==> src/rtl/l2_evict_pkg.sv <==
// l2_evict_pkg: shared types and default widths for the L2 eviction buffer.
//   L2E_ADDR_W / L2E_DATA_W : default line-address and line-data widths
//   evict_entry_t           : one buffered line {valid, adr, data}
//   evict_state_t           : pmem-side FSM states
package l2_evict_pkg;

  localparam int L2E_ADDR_W = 12;
  localparam int L2E_DATA_W = 128;

  typedef struct packed {
    logic                  valid;
    logic [L2E_ADDR_W-1:0] adr;
    logic [L2E_DATA_W-1:0] data;
  } evict_entry_t;

  typedef enum logic [1:0] {
    IDLE  = 2'd0,
    DRAIN = 2'd1,
    READ  = 2'd2
  } evict_state_t;

endpackage

==> src/rtl/l2_evict_buffer_match.sv <==
// evict_match: combinational address compare across all buffer entries.
//   i_valid/i_adr : per-entry valid bits and line addresses
//   i_key         : address being looked up (L2 request address)
//   i_head        : head pointer
//   i_head_busy   : head entry is (or is about to be) in flight to pmem
//   o_match       : per-entry match vector
//   o_hit/o_idx   : any match / index of a matching entry
//   o_head_mask   : one-hot head mask, only set while the head is in flight
//   o_cidx        : index of a match that excludes the in-flight head
module evict_match #(
  parameter int DEPTH  = 4,
  parameter int ADDR_W = 12,
  parameter int PTR_W  = $clog2(DEPTH)
) (
  input  logic [DEPTH-1:0]             i_valid,
  input  logic [DEPTH-1:0][ADDR_W-1:0] i_adr,
  input  logic [ADDR_W-1:0]            i_key,
  input  logic [PTR_W-1:0]             i_head,
  input  logic                         i_head_busy,
  output logic [DEPTH-1:0]             o_match,
  output logic                         o_hit,
  output logic [PTR_W-1:0]             o_idx,
  output logic [DEPTH-1:0]             o_head_mask,
  output logic [PTR_W-1:0]             o_cidx
);

  logic [DEPTH-1:0] w_match;
  logic [DEPTH-1:0] w_cmatch;

  for (genvar gi = 0; gi < DEPTH; gi++) begin : g_cmp
    assign w_match[gi]     = i_valid[gi] && (i_adr[gi] == i_key);
    assign o_head_mask[gi] = i_head_busy && (i_head == PTR_W'(gi));
  end

  assign w_cmatch = w_match & ~o_head_mask;
  assign o_match  = w_match;
  assign o_hit    = |w_match;

  always_comb begin
    o_idx  = '0;
    o_cidx = '0;
    for (int i = 0; i < DEPTH; i++) begin
      if (w_match[i])  o_idx  = PTR_W'(i);
      if (w_cmatch[i]) o_cidx = PTR_W'(i);
    end
  end

endmodule

==> src/rtl/l2_evict_buffer.sv <==
// l2_evict_buffer: multi-entry dirty-line write buffer between the L2
// memory-side wishbone master and the pmem wishbone bus.
//   clk, rst          : clock, async active-high reset
//   i_l2_*            : L2 request (adr, dat_m, stb, cyc, we, sel)
//   o_l2_dat_s/ack    : read data / one-cycle acknowledge to L2
//   o_mem_*           : registered pmem request (adr, dat_m, stb, cyc, we, sel)
//   i_mem_dat_s/ack   : pmem read data / acknowledge
//   o_full, o_busy    : buffer full / buffer non-empty or pmem transfer active
// Writebacks are acked in one cycle and drained in FIFO order; reads hit in
// the buffer or go to pmem, and a pending read miss beats the next drain.
module l2_evict_buffer
  import l2_evict_pkg::*;
#(
  parameter int DEPTH  = 4,
  parameter int ADDR_W = L2E_ADDR_W,
  parameter int DATA_W = L2E_DATA_W
) (
  input  logic                clk,
  input  logic                rst,
  input  logic [ADDR_W-1:0]   i_l2_adr,
  input  logic [DATA_W-1:0]   i_l2_dat_m,
  input  logic                i_l2_stb,
  input  logic                i_l2_cyc,
  input  logic                i_l2_we,
  input  logic [DATA_W/8-1:0] i_l2_sel,
  output logic [DATA_W-1:0]   o_l2_dat_s,
  output logic                o_l2_ack,
  output logic [ADDR_W-1:0]   o_mem_adr,
  output logic [DATA_W-1:0]   o_mem_dat_m,
  output logic                o_mem_stb,
  output logic                o_mem_cyc,
  output logic                o_mem_we,
  output logic [DATA_W/8-1:0] o_mem_sel,
  input  logic [DATA_W-1:0]   i_mem_dat_s,
  input  logic                i_mem_ack,
  output logic                o_full,
  output logic                o_busy
);

  localparam int PTR_W = $clog2(DEPTH);
  localparam int CNT_W = PTR_W + 1;

  evict_state_t r_state, w_state_nxt;

  logic [DEPTH-1:0]             r_valid;
  logic [DEPTH-1:0][ADDR_W-1:0] r_adr;
  logic [DEPTH-1:0][DATA_W-1:0] r_data;
  logic [PTR_W-1:0]             r_head, r_tail;
  logic [CNT_W-1:0]             r_count;

  // Read miss latched until its pmem transfer completes; also blocks new requests.
  logic                r_rd_pend;
  logic [ADDR_W-1:0]   r_rd_adr;

  logic                r_ack;
  logic [DATA_W-1:0]   r_dat_s;
  logic [ADDR_W-1:0]   r_mem_adr;
  logic [DATA_W-1:0]   r_mem_dat;
  logic                r_mem_we;

  logic                w_req, w_full, w_head_busy;
  logic                w_hit, w_chit;
  logic [PTR_W-1:0]    w_idx, w_cidx, w_rd_idx;
  logic [DEPTH-1:0]    w_match, w_head_mask;
  logic                w_wr_coal, w_wr_alloc, w_rd_hit, w_rd_miss;
  logic                w_pop, w_rd_done;
  logic                w_launch_rd, w_launch_dr;
  logic                w_unused_sel;

  assign w_unused_sel = ^i_l2_sel;

  // Head counts as in flight while draining, and also in the IDLE cycle that
  // is about to launch it, so a same-cycle coalesce cannot be lost to pmem.
  assign w_head_busy = (r_state == DRAIN) ||
                       ((r_state == IDLE) && !r_rd_pend && (r_count != '0));

  evict_match #(
    .DEPTH  (DEPTH),
    .ADDR_W (ADDR_W)
  ) u_match (
    .i_valid     (r_valid),
    .i_adr       (r_adr),
    .i_key       (i_l2_adr),
    .i_head      (r_head),
    .i_head_busy (w_head_busy),
    .o_match     (w_match),
    .o_hit       (w_hit),
    .o_idx       (w_idx),
    .o_head_mask (w_head_mask),
    .o_cidx      (w_cidx)
  );

  assign w_chit = |(w_match & ~w_head_mask);
  // A second match can only exist alongside the in-flight head; the
  // non-head copy is the newer data.
  assign w_rd_idx = w_chit ? w_cidx : w_idx;

  assign w_full     = (r_count == CNT_W'(DEPTH));
  assign w_req      = i_l2_stb && i_l2_cyc && !r_ack && !r_rd_pend;
  assign w_wr_coal  = w_req && i_l2_we && w_chit;
  assign w_wr_alloc = w_req && i_l2_we && !w_chit && !w_full;
  assign w_rd_hit   = w_req && !i_l2_we && w_hit;
  assign w_rd_miss  = w_req && !i_l2_we && !w_hit;
  assign w_pop      = (r_state == DRAIN) && i_mem_ack;
  assign w_rd_done  = (r_state == READ) && i_mem_ack;

  // FSM next state; a read miss sampled this very cycle launches directly.
  always_comb begin
    w_state_nxt = r_state;
    w_launch_rd = 1'b0;
    w_launch_dr = 1'b0;
    case (r_state)
      IDLE: begin
        if (r_rd_pend || w_rd_miss) begin
          w_state_nxt = READ;
          w_launch_rd = 1'b1;
        end else if (r_count != '0) begin
          w_state_nxt = DRAIN;
          w_launch_dr = 1'b1;
        end
      end
      DRAIN:   if (i_mem_ack) w_state_nxt = IDLE;
      READ:    if (i_mem_ack) w_state_nxt = IDLE;
      default: w_state_nxt = IDLE;
    endcase
  end

  always_ff @(posedge clk or posedge rst) begin
    if (rst) r_state <= IDLE;
    else     r_state <= w_state_nxt;
  end

  // Line storage; contents are meaningless unless the valid bit is set.
  always_ff @(posedge clk) begin
    if (w_wr_coal) r_data[w_cidx] <= i_l2_dat_m;
    if (w_wr_alloc) begin
      r_adr[r_tail]  <= i_l2_adr;
      r_data[r_tail] <= i_l2_dat_m;
    end
  end

  always_ff @(posedge clk or posedge rst) begin
    if (rst) begin
      r_valid   <= '0;
      r_head    <= '0;
      r_tail    <= '0;
      r_count   <= '0;
      r_rd_pend <= 1'b0;
      r_rd_adr  <= '0;
      r_ack     <= 1'b0;
      r_dat_s   <= '0;
      r_mem_adr <= '0;
      r_mem_dat <= '0;
      r_mem_we  <= 1'b0;
    end else begin
      if (w_pop) begin
        r_valid[r_head] <= 1'b0;
        r_head          <= r_head + PTR_W'(1);
      end
      if (w_wr_alloc) begin
        r_valid[r_tail] <= 1'b1;
        r_tail          <= r_tail + PTR_W'(1);
      end
      r_count <= r_count + CNT_W'(w_wr_alloc) - CNT_W'(w_pop);

      if (w_rd_miss) begin
        r_rd_pend <= 1'b1;
        r_rd_adr  <= i_l2_adr;
      end else if (w_rd_done) begin
        r_rd_pend <= 1'b0;
      end

      r_ack <= w_wr_coal || w_wr_alloc || w_rd_hit || w_rd_done;
      if (w_rd_hit)       r_dat_s <= r_data[w_rd_idx];
      else if (w_rd_done) r_dat_s <= i_mem_dat_s;

      if (w_launch_dr) begin
        r_mem_adr <= r_adr[r_head];
        r_mem_dat <= r_data[r_head];
        r_mem_we  <= 1'b1;
      end else if (w_launch_rd) begin
        r_mem_adr <= r_rd_pend ? r_rd_adr : i_l2_adr;
        r_mem_we  <= 1'b0;
      end
    end
  end

  assign o_l2_ack    = r_ack;
  assign o_l2_dat_s  = r_dat_s;
  assign o_mem_adr   = r_mem_adr;
  assign o_mem_dat_m = r_mem_dat;
  assign o_mem_stb   = (r_state != IDLE);
  assign o_mem_cyc   = (r_state != IDLE);
  assign o_mem_we    = r_mem_we;
  assign o_mem_sel   = '1;
  assign o_full      = w_full;
  assign o_busy      = (r_count != '0) || (r_state != IDLE);

endmodule

==> config.mk <==
export PLATFORM = asap7
export DESIGN_NAME = l2_evict_buffer
export DESIGN_NICKNAME = d
export VERILOG_FILES = /design/src/rtl/l2_evict_pkg.sv /design/src/rtl/l2_evict_buffer_match.sv /design/src/rtl/l2_evict_buffer.sv
export SDC_FILE = /design/constraint.sdc
export NUM_CORES = 2
export LEC_CHECK = 0
export ABC_AREA = 1
export BUFFER_PORTS_ARGS = -buffer_cell BUFx2_ASAP7_75t_R
export CAP_MARGIN = 25
export CORE_MARGIN = 1.2
export CORE_UTILIZATION = 39
export CORNER = WC
export CTS_CLUSTER_DIAMETER = 25
export DETAILED_ROUTE_END_ITERATION = 10
export PLACE_DENSITY_LB_ADDON = 0.25
export SYNTH_ARGS = -nofsm -noshare
export SYNTH_HDL_FRONTEND = slang
export SYNTH_SLANG_ARGS = --single-unit
==> constraint.sdc <==
# times in ps, capacitances in fF
create_clock -name clk -period 1850 [get_ports clk]
set_input_delay 277.5 -clock clk [delete_from_list [all_inputs] [get_ports clk]]
set_output_delay 277.5 -clock clk [all_outputs]
set_load 2 [all_outputs]
* Word level (Yosys, flattened, before mapping)
Index checks and enable logic that the tools add are counted.
** Operators by class
- Add/subtract/negate cells :: 4
- Reduce and logical (&&, ||, !) cells :: 48
- Bitwise logic cells :: 5
- Eq/ne operators :: 12
- Muxes and demuxes :: 48
- $lt $le $gt $ge :: 7
** Operators by type and width (count)
- $bwmux 512 :: 2
- $mux 512 :: 2
- $mux 128 :: 6
- $bmux 128 s2 :: 2
- $demux 128 s2 :: 2
- $mux 12 :: 5
- $bwmux 48 :: 1
- $eq 12x12->1 :: 4
- $logic_and 1x1->1 :: 25
- $bmux 12 s2 :: 1
- $demux 12 s2 :: 1
- $mux 2 :: 8
- $mux 1 :: 13
- $lt 2x3->1 const B :: 4
- $and 4x4->4 :: 2
- $mux 4 :: 2
- $not 4->4 :: 2
- $reduce_bool 2->1 :: 4
- $reduce_or 4->1 :: 2
- $eq 2x2->1 const B :: 3
- $ge 2x1->1 const B :: 3
- $logic_not 1->1 :: 6
- $logic_or 1x1->1 :: 6
- $add 2x1->2 const B :: 2
- other kinds (13) :: 16
** Word-level totals
- Register bits :: 856
- Input port bits :: 290
- Word-level logic and storage cells :: 144
- Output and inout port bits :: 290

* Logic depth before layout (Yosys ltp)
- Word-level depth :: 18
- Gate-level depth with buffers :: 17
- Gate-level depth less buffers :: 14

* Cells and area by module
Synthesis repeated with hierarchy kept, for this count alone.
** Unflattened totals
- Cells, all modules :: 6082
- Area, all modules :: 770.655 um^2
** Modules (own cells, without submodules)
- l2_evict_buffer :: seq. area each 275.504 um^2, area an instance 750.987 um^2, cells each 5901, times used 1
- evict_match :: seq. area each 0.000 um^2, area an instance 19.668 um^2, cells each 181, times used 1

* Worst setup path after synthesis
No wires, ideal clock.
- Path kind :: in2reg
- From :: input port i_l2_adr[8]
- To :: register r_data[100] (netlist bit)
- Path slack :: 1025.4 ps
- Buffers on the path :: 3
- Required time :: 1820.0 ps
- Setup time :: 30.0 ps
- Stages :: 15
- Arrival time :: 794.7 ps
- Path through :: BUFx3 -> XNOR2x1 -> NOR2x1 -> NAND2x1 -> NOR3x1 -> NAND2x1 -> OAI21x1 -> NOR2x2 -> NAND2x2 -> NOR2x2 -> AOI21x1 -> BUFx12f -> BUFx12f -> NAND2x2 -> OAI21x1
** Between the ends
- Word-level cells in the longest chain between the ends :: 14
- Elaborated cells between the ends (all ways) :: 26
- Those cells by class :: order compare (2); eq/ne (4); mux (9); bitwise (1); reduce/logical (10)
** RTL lines
- from (decl) :: RTL line l2_evict_buffer.sv:20 : input logic [ADDR_W-1:0] i_l2_adr,
- $eq 12x12->1 :: RTL line l2_evict_buffer_match.sv:31 : assign w_match[gi] = i_valid[gi] && (i_adr[gi] == i_key);
- $logic_and 1x1->1 :: RTL line l2_evict_buffer_match.sv:31
- $and 4x4->4 * :: RTL line l2_evict_buffer_match.sv:35, l2_evict_buffer.sv:93
- $mux 1 :: RTL line l2_evict_buffer_match.sv:44 : if (w_cmatch[i]) o_cidx = PTR_W'(i);
- $mux 2 (2 in a row) :: RTL line l2_evict_buffer_match.sv:44
- $lt 2x3->1 (not written as such) or $ge 2x1->1 (tied branches) :: RTL line l2_evict_buffer.sv:135 : if (w_wr_coal) r_data[w_cidx] <= i_l2_dat_m;
- $logic_and 1x1->1 (not written as such) :: RTL line l2_evict_buffer.sv:135
- $mux 128 (not written as such) :: RTL line l2_evict_buffer.sv:135
- $demux 128 s2 :: RTL line l2_evict_buffer.sv:135
- $bwmux 512 :: RTL line l2_evict_buffer.sv:135
- $mux 512 :: RTL line l2_evict_buffer.sv:135
- $bwmux 512 :: RTL line l2_evict_buffer.sv:138 : r_data[r_tail] <= i_l2_dat_m;
- $mux 512 * :: RTL line l2_evict_buffer.sv:136 : if (w_wr_alloc) begin
- to (signal, indexed assignment) :: RTL line l2_evict_buffer.sv:135
- to (signal, indexed assignment) :: RTL line l2_evict_buffer.sv:138
- to (decl) :: RTL line l2_evict_buffer.sv:47 : logic [DEPTH-1:0][DATA_W-1:0] r_data;
Every way passes the cells marked *; elsewhere a longest branch is shown, timed or not.
A chain may end at the register's enable or synchronous reset.

* Final worst setup path
- From :: input port i_l2_adr[7]
- To :: register r_data[90] (netlist bit)
The elaborated chain is that of the path after synthesis.

==> results.json <==
{
  "worstPathArrival_ps": 1166,
  "ys_ff_latch": 856,
  "first_pass_iters": 6,
  "die_h_um": 44.8,
  "setup_slack_ps": 801,
  "grt_max_degree": 80,
  "wl_per_cell_um": 3.11,
  "rsz0062_at_grt": "no",
  "crit_chain": "BUFx2 > XNOR2x2 > NOR2x1 > NAND2x1 > NOR3x1 > NAND2x1 > OAI21x1 > NOR2x2 > NAND2x2 > NOR2x2 > AOI21x1 > BUFx6f > BUFx5 > NAND2x1 > OAI21x1",
  "drv_cap": 0,
  "htree_num_levels": 2,
  "yosys-top-cells-area": "DFFHQNx1 23%, DFFASRHQNx1 16%, OAI21x1 13%, NOR2x1 6.3%, NOR3x1 6.2%",
  "path_clk_slew_ps": 25,
  "synthCells": 5235,
  "grt_usage_pct": 11.2,
  "crit_top_cell": "NAND2x1",
  "finalClockSkew_ps": 21.0,
  "final.setup.tns_ps": 0,
  "post-route-min-period_ps": 1049,
  "period_share_pct": 56.7,
  "max-clock-path-buffers": 3,
  "slew_headroom_pct": 11.1,
  "path_class": "in -> reg",
  "rrSetupSlack_ps": 809,
  "io_pins": 580,
  "grt_pass1_wl_um": 27800,
  "preCtsSetupSlack_ps": 659,
  "vias": 49912,
  "fp.dieW_um": 44.8,
  "maxSlewViolCount": 0,
  "drt-total-wl_um": 19400,
  "postRouteAntennaNets": 0,
  "ctsHoldBuffers": 0,
  "cts_tree": "built",
  "core-area_mm2": 0.00178,
  "synth_top_area_cell": "DFFHQNx1",
  "cts_resized": 0,
  "ys_warn_count": 1,
  "reg2reg_from": "r_head[1]",
  "crit_end": "r_data[90]",
  "cts_root_buf": "BUFx8",
  "stdcell_count": 6237,
  "startpoint": "i_l2_adr[7]",
  "ys.flop_type": "DFFHQNx1",
  "yosysSeqAreaShare_pct": 39.3,
  "status": "complete, no violations",
  "fin_nets": 6094,
  "powerDensity_mw_per_mm2": 3060,
  "drt_iter0_markers": 890,
  "hp-class": "reg -> reg",
  "worst_skew_pair.late_latency_ps": 160,
  "n_antenna_cell": 0,
  "overflow": 0,
  "globalplace.congestion": 0.562,
  "cts_num_sinks": 856,
  "numCtsBuffers": 52,
  "syn-cell-area_um2": 701,
  "peakVddDrop_mv": 1.34,
  "worstPathMaxFanout": 47,
  "worstPathRequired_ps": 1967,
  "grt_pass1_vias": 43867,
  "synth_async_sr_flop_share_pct": 34.6,
  "syn_area_per_cell_um2": 0.134,
  "hold_viol_final": 0,
  "syn2layout_area_growth_pct": 8.76,
  "rr_worst_depth": 13,
  "synth_common_cells": "783 x OAI21x1, 734 x INVx1, 560 x DFFHQNx1",
  "setup_viol": 0,
  "vias_per_cell": 8.00,
  "synth_top_area_share_pct": 23.3,
  "slowest_stage": "BUFx5",
  "p_leak_uw": 8.31,
  "r2r_end": "r_data[90]",
  "critPathLaunchType": "input port",
  "synth.most_common_cell": "OAI21x1",
  "dp_hpwl_um": 12500,
  "row_count": 156,
  "place_inst": 6139,
  "layout-drive-gt1-share_pct": 19.0,
  "max_stage_delay_ps": 134,
  "dieArea_mm2": 0.00201,
  "port_buffers": 547,
  "max_freq_mhz": 954,
  "cts_setup_buffers": 0,
  "start_util_pct": 39.3,
  "drc": 0,
  "crit_path_end_kind": "flop",
  "whs_ps": 93.6,
  "worstMarginPinSlew_ps": 284,
  "synth_cell_types": 38
}
[cell families after synthesis]
group	Yosys count	share of synthesized area [%]
AO/OA/AOI/OAI	1698	28.2
AND/OR/NAND/NOR	1445	21.2
buffers and inverters	1176	9.90
flip-flops	856	39.3
XOR/XNOR	58	1.35
adder cells (fa/ha/maj)	1	0.0291
other	1	0.00624
[final cells by class]
| type | count | area [µm²] |
|---|---|---|
| Multi-Input combinational cell | 3202 | 356 |
| Clock inverter | 15 | 2.10 |
| Timing Repair Buffer | 643 | 50.3 |
| Inverter | 736 | 32.5 |
| Clock buffer | 82 | 20.7 |
| Sequential cell | 856 | 276 |
| Fill cell | 9097 | 1020 |
| Tap cell | 391 | 11.4 |
| Tie cell | 312 | 13.6 |
[how the worst min path moves through the flow]
stage | start | end | slack (ps) | cells after the start
after floorplan | r_valid[3] | r_valid[3] | 98 | 2
after global placement | o_mem_we | o_mem_we | 101 | 2
after detailed placement | o_mem_we | o_mem_we | 101 | 2
after CTS | r_data[96] | o_l2_dat_s[96] | 94 | 3
after global routing | r_data[96] | o_l2_dat_s[96] | 100 | 3
final | r_data[63] | o_l2_dat_s[63] | 94 | 3
[worst max-delay path, delay by kind of cell]
kind | cells | cell delay, ps
xor gates and xnor gates | 1 | 73
AOI/OAI and AO/OA | 3 | 107
buffers and inverters | 3 | 282
and+or+nand+nor | 8 | 342
[state kept, by name (all words and copies together) (netlist names)]
signal	count
r_adr	48
r_data	512
o_l2_ack	1
r_rd_pend	1
r_count	3
r_valid	4
o_mem_we	1
o_mem_dat_m	128
r_head	2
r_tail	2
r_rd_adr	12
r_state	2
o_mem_adr	12
o_l2_dat_s	128
[placed cells by master, fill, tap and decap left out, types with 2 or more instances in the layout]
cell	synthesis	final
AO221x1	140	140
AND3x1	8	8
BUFx8	0	14
NOR3x1	270	269
OR3x1	136	136
DFFASRHQNx1	296	296
NAND2x2	22	22
NAND2x1	202	202
INVx4	0	7
XNOR2x2	28	28
INVx3	0	6
INVx6	0	2
XNOR2x1	10	10
BUFx16f	0	48
OR2x2	4	4
TIEHIx1	1	312
INVx1	734	730
XOR2x1	2	2
BUFx5	0	43
AOI21x1	11	11
BUFx6f	13	14
OAI21x1	783	783
OAI22x1	143	143
BUFx10	0	8
AOI22x1	150	150
XOR2x2	18	18
AND2x2	272	272
BUFx3	95	19
DFFHQNx1	560	560
NAND3x1	17	17
NOR2x1	508	508
BUFx4f	3	6
BUFx2	311	572
NOR2x2	3	3
OA21x2	13	13
AO21x1	456	456
[where the power goes]
| part | switching, µW | internal, µW |
|---|---|---|
| combinational | 549 | 471 |
| sequential | 171 | 784 |
| clock | 161 | 187 |
| total | 881 | 1440 |
[metal layers]
layer | share of wire [%] | wire length, µm | GRT usage (%)
M2 | 39 | 7660 | 27.5
M3 | 47 | 9170 | 22.4
M4 | 9.7 | 1890 | 2.59
M5 | 3.6 | 703 | 2.37
M6 | 0 | 0 | 0
M7 | 0 | 0 | 0
[metrics by stage]
step	util, %	total power (µW)	cell area [µm²]
2_1_floorplan	-	1780	714
3_5_place_dp	41.4	1990	739
6_report	42.7	2330	762
4_1_cts	42.7	2340	762
3_3_place_gp	41.4	1990	739
5_1_grt	42.7	2420	762
Power figures use the tool's default switching activity.
